==> config.mk <==
export PLATFORM = ihp-sg13g2
export DESIGN_NAME = ifetch_unit
export DESIGN_NICKNAME = d
export VERILOG_FILES = /design/src/rtl/ifetch_unit.sv
export SDC_FILE = /design/constraint.sdc
export NUM_CORES = 1
export LEC_CHECK = 0
export BUFFER_PORTS_ARGS = -buffer_cell sg13g2_buf_2
export CAP_MARGIN = 15
export CORE_UTILIZATION = 55
export CTS_BUF_LIST = sg13g2_buf_4 sg13g2_buf_8
export DETAILED_ROUTE_END_ITERATION = 10
export GPL_ROUTABILITY_DRIVEN = 0
export HOLD_SLACK_MARGIN = 0.02
export PLACE_DENSITY = 0.86
export SLEW_MARGIN = 10
export SYNTH_ARGS = -nofsm -noshare
export SYNTH_HDL_FRONTEND = slang
export SYNTH_SLANG_ARGS = --single-unit
==> constraint.sdc <==
create_clock -name clk -period 2.3 [get_ports clk]
set_input_delay 0.115 -clock clk [delete_from_list [all_inputs] [get_ports clk]]
set_output_delay 0.115 -clock clk [all_outputs]
set_load 0.1 [all_outputs]
==> src/rtl/ifetch_unit.sv <==
// ifetch_unit: instruction fetch front end.
//
// The unit issues word-aligned fetch requests to instruction memory. Returned words go into a
// small instruction buffer, tagged with their PC, and the datapath drains that buffer.
// A request is issued only when buffer space is already reserved for its response. Memory
// responses therefore never need back-pressure.
//
// On a redirect (taken branch/jump), the unit does the following:
//   - the buffer is flushed;
//   - the responses still in flight are counted and dropped as they arrive;
//   - fetch restarts at the new word-aligned address.
//
// Ports:
//   clk, rst_n                  clock and asynchronous active-low reset
//   redirect_valid/redirect_pc  flush and refetch from redirect_pc (bits [1:0] ignored)
//   imem_req_valid/ready/addr   fetch request handshake and word-aligned address
//   imem_resp_valid/data        in-order, never-stalled memory responses
//   instr_valid/ready           buffer head handshake towards the datapath
//   instruction/instr_pc        buffer head word and its address (0 when empty)
module ifetch_unit #(
    parameter logic [63:0] RESET_PC   = 64'h0,
    parameter int unsigned FIFO_DEPTH = 4
) (
    input  logic        clk,
    input  logic        rst_n,
    input  logic        redirect_valid,
    input  logic [63:0] redirect_pc,
    output logic        imem_req_valid,
    input  logic        imem_req_ready,
    output logic [63:0] imem_req_addr,
    input  logic        imem_resp_valid,
    input  logic [31:0] imem_resp_data,
    output logic        instr_valid,
    input  logic        instr_ready,
    output logic [31:0] instruction,
    output logic [63:0] instr_pc
);

    localparam int unsigned PW = (FIFO_DEPTH > 1) ? $clog2(FIFO_DEPTH) : 1;
    localparam int unsigned CW = PW + 1;
    localparam int unsigned OW = CW + 1;
    localparam logic [OW-1:0] DEPTH_W = OW'(FIFO_DEPTH);
    localparam logic [63:0] WORD_MASK = ~64'h3;

    // State
    logic          run_q, run_d;
    logic [63:0]   fetch_pc_q, fetch_pc_d;
    logic [CW-1:0] outstanding_q, outstanding_d;
    logic [CW-1:0] discard_q, discard_d;
    logic [CW-1:0] count_q, count_d;
    logic [PW-1:0] wr_ptr_q, wr_ptr_d;
    logic [PW-1:0] rd_ptr_q, rd_ptr_d;
    logic [PW-1:0] pcq_wr_q, pcq_wr_d;
    logic [PW-1:0] pcq_rd_q, pcq_rd_d;

    // Storage: instruction buffer (word + PC) and the PC-tracking queue of live requests
    logic [31:0] data_mem [FIFO_DEPTH];
    logic [63:0] pc_mem   [FIFO_DEPTH];
    logic [63:0] pcq_mem  [FIFO_DEPTH];

    logic          req_xfer;
    logic          resp_seen;
    logic          resp_drop;
    logic          push;
    logic          pop;
    logic [OW-1:0] occupancy;

    always_comb begin
        occupancy = {1'b0, outstanding_q} + {1'b0, count_q};
        // Issue only while every outstanding response has a reserved buffer slot.
        imem_req_valid = run_q && !redirect_valid && (occupancy < DEPTH_W);
        imem_req_addr  = fetch_pc_q & WORD_MASK;
        req_xfer       = imem_req_valid && imem_req_ready;

        // The guard keeps a stray response from wrapping the counters.
        resp_seen = imem_resp_valid && (outstanding_q != '0);
        // Responses already in flight at a redirect, or arriving in its cycle, are stale.
        resp_drop = resp_seen && (redirect_valid || (discard_q != '0));
        push      = resp_seen && !resp_drop;

        instr_valid = (count_q != '0);
        pop         = instr_valid && instr_ready;
        instruction = instr_valid ? data_mem[rd_ptr_q] : 32'h0;
        instr_pc    = instr_valid ? pc_mem[rd_ptr_q] : 64'h0;
    end

    always_comb begin
        run_d         = 1'b1;
        fetch_pc_d    = fetch_pc_q;
        outstanding_d = outstanding_q + CW'(req_xfer) - CW'(resp_seen);
        discard_d     = discard_q;
        count_d       = count_q;
        wr_ptr_d      = wr_ptr_q;
        rd_ptr_d      = rd_ptr_q;
        pcq_wr_d      = pcq_wr_q;
        pcq_rd_d      = pcq_rd_q;

        if (redirect_valid) begin
            fetch_pc_d = redirect_pc & WORD_MASK;
            // Everything still in flight belongs to the old path.
            discard_d  = outstanding_q - CW'(resp_seen);
            // A pop this cycle was consumed by the datapath; all else is flushed.
            count_d    = '0;
            wr_ptr_d   = '0;
            rd_ptr_d   = '0;
            pcq_wr_d   = '0;
            pcq_rd_d   = '0;
        end else begin
            if (req_xfer) begin
                fetch_pc_d = fetch_pc_q + 64'd4;
                pcq_wr_d   = pcq_wr_q + PW'(1);
            end
            if (resp_drop) begin
                discard_d = discard_q - CW'(1);
            end
            if (push) begin
                wr_ptr_d = wr_ptr_q + PW'(1);
                pcq_rd_d = pcq_rd_q + PW'(1);
            end
            if (pop) begin
                rd_ptr_d = rd_ptr_q + PW'(1);
            end
            count_d = count_q + CW'(push) - CW'(pop);
        end
    end

    always_ff @(posedge clk or negedge rst_n) begin
        if (!rst_n) begin
            run_q         <= 1'b0;
            fetch_pc_q    <= RESET_PC;
            outstanding_q <= '0;
            discard_q     <= '0;
            count_q       <= '0;
            wr_ptr_q      <= '0;
            rd_ptr_q      <= '0;
            pcq_wr_q      <= '0;
            pcq_rd_q      <= '0;
        end else begin
            run_q         <= run_d;
            fetch_pc_q    <= fetch_pc_d;
            outstanding_q <= outstanding_d;
            discard_q     <= discard_d;
            count_q       <= count_d;
            wr_ptr_q      <= wr_ptr_d;
            rd_ptr_q      <= rd_ptr_d;
            pcq_wr_q      <= pcq_wr_d;
            pcq_rd_q      <= pcq_rd_d;
        end
    end

    // Storage arrays need no reset; valid state lives entirely in the counters and pointers.
    always_ff @(posedge clk) begin
        if (req_xfer) begin
            pcq_mem[pcq_wr_q] <= imem_req_addr;
        end
        if (push && !redirect_valid) begin
            data_mem[wr_ptr_q] <= imem_resp_data;
            pc_mem[wr_ptr_q]   <= pcq_mem[pcq_rd_q];
        end
    end

endmodule

[After elaboration in Yosys (flattened, before gate mapping)]
Memories as Yosys holds them, arrays and structs flattened.
Index checks and enable logic that the tools add are counted.
Operators by class
  divide/modulo/power cells: 0
  equality and inequality tests: 0
  add/sub/neg operators: 12
  reduce and logical (&&, ||, !) cells: 18
  bitwise operators: 0
  shift operators: 0
  $lt $le $gt $ge: 1
  muxes and demuxes: 19
  $mul: 0
Operators by type and width (count)
  $mux 64: 3
  $add 64x3->64 const B: 1
  $mux 32: 1
  $mux 2: 8
  $mux 3: 3
  $reduce_bool 3->1: 3
  $sub 3x1->3: 3
  $add 2x1->2 const B: 4
  $logic_and 1x1->1: 8
  $reduce_bool 2->1: 4
  $add 3x1->3: 2
  $add 3x3->4: 1
  $lt 4x3->1 const B: 1
  $mux 1: 4
  $sub 3x1->3 const B: 1
  $logic_not 1->1: 2
  $logic_or 1x1->1: 1
Storage, ports and cells
  bits in registers: 82
  input bits: 102
  memory bits (read-only): 0
  memory bits (writable): 632
  bits in latches: 0
  logic and storage cells: 62
  output and inout port bits: 162
  memories: 3
Memory list
  pc_mem: depth 4, width 64, read ports 1, clocked after memory_dff 0, write ports 1, RTL line 58  | logic [63:0] pc_mem [FIFO_DEPTH];
  pcq_mem: depth 4, width 62, read ports 1, clocked after memory_dff 0, write ports 1, RTL line 59  | logic [63:0] pcq_mem [FIFO_DEPTH];
  data_mem: depth 4, width 32, read ports 1, clocked after memory_dff 0, write ports 1, RTL line 57  | logic [31:0] data_mem [FIFO_DEPTH];

[Longest topological paths before layout]
Gate-level depths: netlist (run 1).
  depth in word-level cells: 8
  mapped depth: 11
  gate-level depth less buffers: 6

[Least setup slack after synthesis (run 1)]
Ideal clock, no wire load.
  path kind: reg2reg
  start: register fetch_pc_q[11]
  end: register fetch_pc_q[57]
  stages on the path, launching flop included: 10
  arrival: 1.792 ns
  setup time: 0.128 ns
  required time: 2.172 ns
  slack: 0.380 ns
  path buffers: 3
  period minus slack after synthesis: 1.920 ns
  cell sequence: dfrbpq_1 -> buf_4 -> nand4_1 -> nor4_2 -> buf_4 -> nand4_1 -> buf_8 -> nor4_2 -> mux2_1 -> o21ai_1
On the way
  longest elaborated chain between the ends: 3
Ends and longest elaborated chain
  start: declaration: RTL line 47  | logic [63:0] fetch_pc_q, fetch_pc_d;
  start signal: assignment: RTL line 140  | fetch_pc_q <= fetch_pc_d;
  $add 64x3->64: RTL line 110  | fetch_pc_d = fetch_pc_q + 64'd4;
  $mux 64: RTL line 109  | if (req_xfer) begin
  $mux 64: RTL line 98  | if (redirect_valid) begin
Every way passes these cells. The select of a mux whose other input is x is not followed.
A chain may end at the register's enable or synchronous reset.

[Worst setup path in the final report (run 1)]
  start: register fetch_pc_q[26]
  end: register fetch_pc_q[60]
Same word-level chain as after synthesis.

==> results of run 1 <==
-- final cells by class --
| cell class | count | area, sq um |
|---|---|---|
| Fill cell | 4599 | 37200 |
| Sequential cell | 704 | 34500 |
| Multi-Input combinational cell | 1327 | 22600 |
| Timing Repair Buffer | 640 | 6730 |
| Tie cell | 629 | 4570 |
| Clock buffer | 113 | 2670 |
| Inverter | 28 | 152 |
-- power breakdown --
part	total (uW)	internal, uW	switching, uW
clock	6630	3610	3020
sequential	21000	20000	991
combinational	7440	3750	3690
total	35100	27300	7710
-- per-layer routing --
metal | wire [um] | GRT usage | vias up
Metal1 | - | - | 10670
Metal2 | 65300 | 0.291 | 10187
Metal3 | 51700 | 0.181 | 545
Metal4 | 3910 | 0.00341 | 4
Metal5 | 28 | 0 | -
-- registers in the layout, summed over array words and instances (netlist names), 3 cells and up --
| register | count |
|---|---|
| outstanding_q | 3 |
| pcq_mem | 248 |
| data_mem | 128 |
| discard_q | 3 |
| pc_mem | 248 |
| fetch_pc_q | 62 |
| count_q | 3 |
-- cell families after synthesis --
group	after synthesis	synth area share
mux	790	0.291
flops	704	0.575
simple gates	385	0.0592
buf+inv	271	0.0482
compound gates	128	0.0209
xor+xnor	24	0.00581
other cells	2	0.000242
-- path summary, 6_finish.rpt --
check | start | endpoint | slack (ns) | depth (start not counted)
worst max-delay path | fetch_pc_q[26] | fetch_pc_q[60] | 0.22 | 7
worst min-delay path | imem_resp_valid | outstanding_q[2] | 0.11 | 3
worst min register to register | data_mem[0][24] | data_mem[0][24] | 0.32 | 1
min in group asynchronous | rst_n | fetch_pc_q[30] | 0.31 | 2
worst max register to register | fetch_pc_q[26] | fetch_pc_q[60] | 0.22 | 7
max in group asynchronous | rst_n | outstanding_q[0] | 1.26 | 5
-- cells in the final DEF, fill, tap and decap left out, types with 28 or more instances in the layout --
cell and n:
a22oi_1 32, and2_1 101, buf_1 235, buf_2 280, buf_8 120, dfrbpq_1 704
dlygate4sd3_1 98, inv_1 28, mux2_1 630, mux4_1 156, nand2_1 74, nand3_1 45
nor2_1 40, o21ai_1 59, tiehi 625
-- cell usage after synthesis, types with 27 or more instances --
cell	instances
a21oi_1	27
and2_1	101
dfrbpq_1	704
nor2b_1	27
inv_1	28
nor2_1	40
buf_1	92
mux4_1	156
buf_2	83
nand3_1	45
o21ai_1	59
buf_4	41
mux2_1	630
nand2_1	74
a22oi_1	32
-- metrics by stage --
stage / utilization / worst slack, ns / hold WS, ns / std cells
finish: 0.657 / 0.224 / 0.105 / 3441
global route: 0.657 / 0.00889 / 0.0608 / 3441
CTS: 0.656 / 0.0769 / 0.0316 / 3438
detailed placement: 0.617 / 0.167 / 0.296 / 3228
global placement: 0.617 / 0.235 / 0.295 / 3228
floorplan: - / 0.380 / 0.212 / 2931
-- timing repair --
action | CTS | global route
hold buffers | 97 | 1
setup buffers | 0 | 2
gates resized for setup | 0 | 1
setup endpoints to repair | 0 | 2
endpoints found under the hold margin | 193 | 1
-- worst max-delay path, cell delays in order, from the launching register on --
cell,delay [ns]
dfrbpq_1,0.28
nand4_1,0.27
nor4_2,0.35
and3_1,0.29
buf_1,0.19
nand4_1,0.15
nand3_1,0.06
dlygate4sd3_1,0.37
==> implementation parameters, run 1 <==
Parameter                              Value

Logic synthesis
  Yosys warnings    1
  Post-synthesis cell area    60,000 sq um
  Sequential area share after synthesis    0.575
  Synthesized instance count    approximately 2,300
  Area share of the largest cell type after synthesis    0.575
  Synth area leader    dfrbpq_1
  Dominant synthesized flop cell    dfrbpq_1
  Cell types with the largest area share after synthesis    dfrbpq_1 57%, mux2_1 19%, mux4_1 9.9%, and2_1 1.5%, buf_2 1.3%
  Number of synthesized register bits    between 700 and 800
  Syn_area_per_cell    about 26 sq um
  Number of distinct library cell variants in the gate-level netlist after synthesis    38

Clock network
  Sink count of the clock tree    704
  Number of H-tree levels    4
  Clock root buffer    buf_8
  Max Root-Sink Buffers    3
  Register clock-pin slew on the reported worst setup and hold paths    ~0.04 ns
  Number of buffers created by CTS    105
  Clock latency on the worst-skew pair    0.39 ns
  TritonCTS clock tree    built

Timing
  F_max    roughly 480 MHz
  Setup repair after global routing missed its margin    false
  Final Max Slew Viols    0
  Final Hold Fails    0
  Headroom to the max-slew limit    0.818
  Skew final    0.0172 ns
  Number of setup violations in the final report    0
  Sum of negative setup slack    0 ns
  Worst Max-Slew Pin Slew    0.457 ns
  Final critical-path required period    2.08 ns
  Max-fanout violation count    1
  Share of the clock period used by the worst path    0.903

Critical path
  Crit-path max FO    8
  Arrival time reported for the critical path endpoint    2.35 ns
  Kind of critical path    register to register
  Data required time of the critical path    2.57 ns
  Critical Path Source Type    register
  Kind of capture point of the worst setup path    register

Die
  Well tap count    0
  Floorplan die width    365 um
  Number of standard-cell rows in the floorplan    87
  Core box area    about 110,000 sq um
  IO Pins    approximately 260
  Vert. Die Dim    365 um
  Starting density of the core    0.553
  Die area    approximately 130,000 sq um

Outcome
  Run status    complete, but fails checks
  Failing checks    fanout limit

Pwr
  Total design power    35,100 uW
  Reported leakage power    about 2.9 uW
  Worst IR drop on VDD    7.52 mV
  Ratio of total power to cell area    ~490 nW/um^2

Placed design
  Instance area after placement    66,900 sq um
  Number of buffers added on ports    257
  DPL Wire Length    90,600 um

Routing
  Final ANT Viol Nets    0
  Via count    21,406
  Final routed DRC violation total    0
  Final wirelength    121,000 um
  Avg WL per Cell    35.1 um
  TritonRoute pass-1 iters    5
  Initial drt markers    1,171
  Vias per inst    6.22

Finish
  Proportion of layout cells with a drive suffix above 1    0.127
  Layout overhead on the synthesized area    18.7%
  Antenna Diode Count    0
  Net total in the final layout    3,537
  Total non-filler cell area in the finished layout    71,200 sq um

GRT
  Vias in the first global route    roughly 23,000
  Overflow after GRT    0
  Maximum number of pins on one net before global-route repair    17
  Global-route wire length before repair    181,000 um
  Number of antenna violations at the first check in global routing    2
  Global-route total usage across every layer    0.116

Worst hold path
  Class of the most critical hold timing path    primary input to register

Job
  Reported max-cap violation count    0
Power figures use the tool's default switching activity.
==> run 2, diff against run 1 <==
--- a/config.mk
+++ b/config.mk
@@ -7,12 +7,12 @@
 export LEC_CHECK = 0
 export BUFFER_PORTS_ARGS = -buffer_cell sg13g2_buf_2
 export CAP_MARGIN = 15
-export CORE_UTILIZATION = 55
+export CORE_UTILIZATION = 60
 export CTS_BUF_LIST = sg13g2_buf_4 sg13g2_buf_8
 export DETAILED_ROUTE_END_ITERATION = 10
 export GPL_ROUTABILITY_DRIVEN = 0
 export HOLD_SLACK_MARGIN = 0.02
-export PLACE_DENSITY = 0.86
+export PLACE_DENSITY = 0.92
 export SLEW_MARGIN = 10
 export SYNTH_ARGS = -nofsm -noshare
 export SYNTH_HDL_FRONTEND = slang
==> implementation parameters, run 2 (same netlist as run 1, synthesis figures left out) <==
Parameter                              Value

Clock network
  Sink count of the clock tree    704
  Number of buffers created by CTS    between 100 and 150
  Number of setup buffers added after CTS    0
  Register clock-pin slew on the reported worst setup and hold paths    0.03 ns
  Number of H-tree levels    4
  Clock latency on the worst-skew pair    0.39 ns
  TritonCTS clock tree    built
  Clock root buffer    buf_8
  Max Root-Sink Buffers    3

Worst hold path
  Endpoint, Worst Hold    outstanding_q[2]
  Class of the most critical hold timing path    primary input to register
  Source of the worst hold timing path    imem_resp_valid
  WHS Path Cells    3

Routing
  Vias per inst    ~6.3
  Initial drt markers    1,387
  Final ANT Viol Nets    0
  TritonRoute pass-1 iters    5
  Metal2 Routed Length    64,000 um
  Final routed DRC violation total    0
  Final wirelength    124,000 um
  Metal4 wire length    4870 um
  Via count    approximately 22,000
  Avg WL per Cell    about 36 um
  Routed Metal3 length    54,700 um

Die
  IO Pins    264
  Starting density of the core    0.606
  Die area    123,000 sq um
  Well tap count    0
  Core box area    approximately 100,000 sq um
  Vert. Die Dim    351 um
  Number of standard-cell rows in the floorplan    83
  Floorplan die width    351 um

Critical path
  Arrival time reported for the critical path endpoint    2.44 ns
  Setup slack of the most critical reg-to-reg path    approximately 0.12 ns
  Data required time of the critical path    2.56 ns
  R2R Path End    fetch_pc_q[63]
  Kind of critical path    register to register
  Critical Path Source Type    register
  Kind of capture point of the worst setup path    register
  Reg-to-reg critical path startpoint    fetch_pc_q[15]
  Worst Reg2Reg Path Length in Cells    6
  Start point of the critical path    fetch_pc_q[15]
  Crit-path max FO    8

Finish
  Net total in the final layout    3,546
  Total non-filler cell area in the finished layout    a little over 70,000 sq um
  Commonest cells after routing, fill and taps aside    704 x dfrbpq_1, 630 x mux2_1, 625 x tiehi
  Most common cell after layout, fill and taps aside    dfrbpq_1
  Registers with the most flip-flops    pc_mem x248, pcq_mem x248, data_mem x128
  Proportion of layout cells with a drive suffix above 1    0.125
  Antenna Diode Count    0
  Layout overhead on the synthesized area    18.7%
  Filler-free cell count of the finished design    3,450

Outcome
  Failing checks    fanout limit
  Run status    complete, but fails checks

Timing
  Share of the clock period used by the worst path    0.948
  Sum of negative setup slack    0 ns
  F_max    459 MHz
  Skew final    0.0117 ns
  Max-fanout violation count    1
  Final critical-path required period    2.18 ns
  Final worst hold slack    0.123 ns
  Final Max Slew Viols    0
  Worst Max-Slew Pin Slew    0.601 ns
  Headroom to the max-slew limit    0.760
  Setup repair after global routing missed its margin    false
  Number of setup violations in the final report    0
  Final Hold Fails    0

GRT
  Number of antenna violations at the first check in global routing    3
  Global-route total usage across every layer    0.129
  Overflow after GRT    0
  Maximum number of pins on one net before global-route repair    17
  Vias in the first global route    23,280
  Global-route wire length before repair    185,000 um

Placed design
  Cells after DPL    3,239
  Instance area after placement    ~67,000 sq um
  DPL Wire Length    89,900 um
  Number of buffers added on ports    about 260

Pwr
  Worst IR drop on VDD    16.9 mV
  Reported leakage power    ~2.3 uW
  Total design power    35,100 uW
  Ratio of total power to cell area    a little under 500 nW/um^2

Job
  Reported max-cap violation count    0
[run 2: critical path: stages, from the launching register on]
cell	delay [ns]
dfrbpq_1	0.30
nand3_1	0.17
nor4_2	0.41
nand4_1	0.44
nor3_1	0.41
a21oi_1	0.20
nand2b_1	0.13
[run 2: layer usage]
layer	share of wire	vias up	track usage
Metal5	0.0036	-	0.000947
Metal4	0.039	39	0.00784
Metal3	0.44	730	0.204
Metal2	0.52	10310	0.314
Metal1	-	10720	-
[run 2: worst max path at each step]
stage,end,slack (ns),depth (start not counted)
floorplan,fetch_pc_q[57],0.38,9
global placement,fetch_pc_q[36],0.36,7
detailed placement,pc_mem[1][62],0.22,10
CTS,instruction[26],0.06,7
global route,fetch_pc_q[37],0.04,7
finish,fetch_pc_q[63],0.12,6
[run 2: power by group]
group	switching, uW	internal (uW)
clock network	3000	3610
logic	3710	3730
registers	1060	20000
total	7770	27300
[run 2: timing repair]
item,CTS,global route
hold buffers,98,0
setup endpoints to repair,0,10
gates resized for setup,0,1
endpoints found under the hold margin,197,0
[run 2: area by class of cell]
cell class	count	area [sq um]
multi-input combinational	1327	22600
clock buffer	113	2670
tie	629	4570
inverter	28	152
timing repair buffer	649	6730
sequential	704	34500
fill	3766	27900
[run 2: per-stage QoR]
step                setup WS, ns   util
global route              0.0441  0.719
global placement           0.359  0.675
CTS                       0.0568  0.719
floorplan                  0.380      -
finish                     0.119  0.719
detailed placement         0.216  0.676
==> run 3, diff against run 2 <==
--- a/config.mk
+++ b/config.mk
@@ -7,12 +7,14 @@
 export LEC_CHECK = 0
 export BUFFER_PORTS_ARGS = -buffer_cell sg13g2_buf_2
 export CAP_MARGIN = 15
-export CORE_UTILIZATION = 60
+export CELL_PAD_IN_SITES_DETAIL_PLACEMENT = 1
+export CELL_PAD_IN_SITES_GLOBAL_PLACEMENT = 1
+export CORE_UTILIZATION = 56
 export CTS_BUF_LIST = sg13g2_buf_4 sg13g2_buf_8
 export DETAILED_ROUTE_END_ITERATION = 10
 export GPL_ROUTABILITY_DRIVEN = 0
 export HOLD_SLACK_MARGIN = 0.02
-export PLACE_DENSITY = 0.92
+export PLACE_DENSITY = 0.95
 export SLEW_MARGIN = 10
 export SYNTH_ARGS = -nofsm -noshare
 export SYNTH_HDL_FRONTEND = slang
==> implementation parameters, run 3 (same netlist as run 1, synthesis figures left out) <==
Parameter                              Value

Critical path
  Crit-path max FO    8
  Data required time of the critical path    about 2.6 ns
  Critical Path Source Type    register
  Start point of the critical path    fetch_pc_q[7]
  Arrival time reported for the critical path endpoint    about 2.5 ns
  Reg-to-reg critical path startpoint    fetch_pc_q[7]
  Kind of capture point of the worst setup path    register
  Critical Path, Cell by Cell    nand4_1 > nor4_2 > nand4_1 > nor4_2 > mux2_1 > o21ai_1
  Longest individual stage delay on the worst path    ~0.46 ns
  Kind of critical path    register to register
  Cell with the largest stage delay on the worst path    nand4_1

Clock network
  Number of buffers created by CTS    about 110
  TritonCTS clock tree    built
  Sink count of the clock tree    704
  Clock root buffer    buf_8
  Max Root-Sink Buffers    3
  Clock latency on the worst-skew pair    0.40 ns
  Register clock-pin slew on the reported worst setup and hold paths    0.04 ns
  Number of setup buffers added after CTS    0
  Number of H-tree levels    4

Timing
  Final Max Slew Viols    0
  Number of setup violations in the final report    0
  Final Hold Fails    0
  Headroom to the max-slew limit    0.739
  Share of the clock period used by the worst path    0.969
  Max-fanout violation count    1
  Setup repair after global routing missed its margin    false
  F_max    449 MHz
  Skew final    approximately 0.015 ns
  Final critical-path required period    2.23 ns
  Sum of negative setup slack    0 ns
  Worst Max-Slew Pin Slew    0.655 ns

Finish
  Filler-free cell count of the finished design    3,448
  Proportion of layout cells with a drive suffix above 1    0.135
  Commonest cells after routing, fill and taps aside    704 x dfrbpq_1, 630 x mux2_1, 625 x tiehi
  Filler cell count in the final layout    about 5,700
  Layout overhead on the synthesized area    19.0%
  Most common cell after layout, fill and taps aside    dfrbpq_1
  Registers with the most flip-flops    pc_mem x248, pcq_mem x248, data_mem x128
  Net total in the final layout    3,542

Die
  Core box area    106,000 sq um
  Well tap count    0
  Number of standard-cell rows in the floorplan    86
  IO Pins    around 260
  Vert. Die Dim    362 um
  Die area    131,000 sq um
  Floorplan die width    362 um
  Starting density of the core    0.565

Outcome
  Failing checks    fanout limit
  Run status    complete, but fails checks

Placed design
  DPL Wire Length    99,100 um
  Cells after DPL    roughly 3,200
  Number of buffers added on ports    257

Routing
  Metal2 Routed Length    77,700 um
  Final ANT Viol Nets    0
  Routed Metal3 length    58,000 um
  Final wirelength    141,000 um
  Vias per inst    around 6.6
  TritonRoute pass-1 iters    5
  Metal4 wire length    5570 um
  Via count    22,634
  Avg WL per Cell    around 40 um
  Final routed DRC violation total    0
  Initial drt markers    roughly 1,600

Pwr
  Worst IR drop on VDD    10.4 mV
  Reported leakage power    between 2 and 2.5 uW
  Ratio of total power to cell area    498 nW/um^2

Worst hold path
  Source of the worst hold timing path    instr_ready
  Class of the most critical hold timing path    primary input to register

GRT
  Global-route wire length before repair    207,000 um
  Vias in the first global route    24,124
  Maximum number of pins on one net before global-route repair    17
  Global-route total usage across every layer    0.138
  Overflow after GRT    0
  Number of antenna violations at the first check in global routing    0

Job
  Reported max-cap violation count    0
[run 3: cell types whose count changed in the layout (fill, tap and decap cells not counted), sizes merged]
cell	change
buf	-3
dlygate4sd3	-1
antennanp	+1
inv	+1
[run 3: layer usage]
metal   up-vias  part of all wire  global-route usage
Metal1    10711                 -                   -
Metal2    11108              0.55               0.359
Metal3      798              0.41               0.203
Metal4       17             0.039             0.00578
Metal5        -           0.00071                   0
[run 3: area by class of cell]
type                            count  area [sq um]  area share
Sequential cell                   704         34500       0.483
Clock inverter                      1          10.9    0.000152
Inverter                           28           152     0.00213
Timing Repair Buffer              644          6910      0.0967
Antenna cell                        1          5.44   0.0000762
Multi-Input combinational cell   1327         22600       0.317
Tie cell                          629          4570      0.0639
Clock buffer                      114          2690      0.0376
[run 3: critical path, delay by kind of cell (launching register included)]
family	cells	cell delay, ns
and+or+nand+nor	4	1.42
DFF	1	0.30
muxes	1	0.26
AOI/OAI and AO/OA	1	0.08
[run 3: power by group]
part | internal [uW] | switching [uW]
clock network | 3650 | 3150
logic | 3750 | 3920
registers | 20000 | 1110
[run 3: final timing paths]
kind	to	slack, ns	cells after the start
min in group asynchronous	pcq_wr_q[1]	0.38	2
setup / recovery	fetch_pc_q[57]	0.07	6
hold / removal	count_q[2]	0.07	4
hold reg to reg	data_mem[2][20]	0.32	1
setup reg to reg	fetch_pc_q[57]	0.07	6
max in group asynchronous	fetch_pc_q[39]	1.08	5
[run 3: timing repair]
action / 4_1_cts / 5_1_grt
endpoints found under the setup margin: 0 / 22
hold buffers: 96 / 1
hold endpoints to repair: 195 / 1
resized for setup: 0 / 2
[run 3: metrics by stage]
step           instance area (sq um)   util  setup slack, ns  hold slack (ns)  total power (uW)
2_1_floorplan                  64600      -            0.380            0.212             26500
3_3_place_gp                   67100  0.632            0.339            0.293             28000
3_5_place_dp                   67100  0.632            0.188            0.293             28600
4_1_cts                        71400  0.672           0.0520           0.0220             35400
5_1_grt                        71400  0.672           0.0173           0.0483             36600
6_report                       71400  0.672           0.0713           0.0709             35600
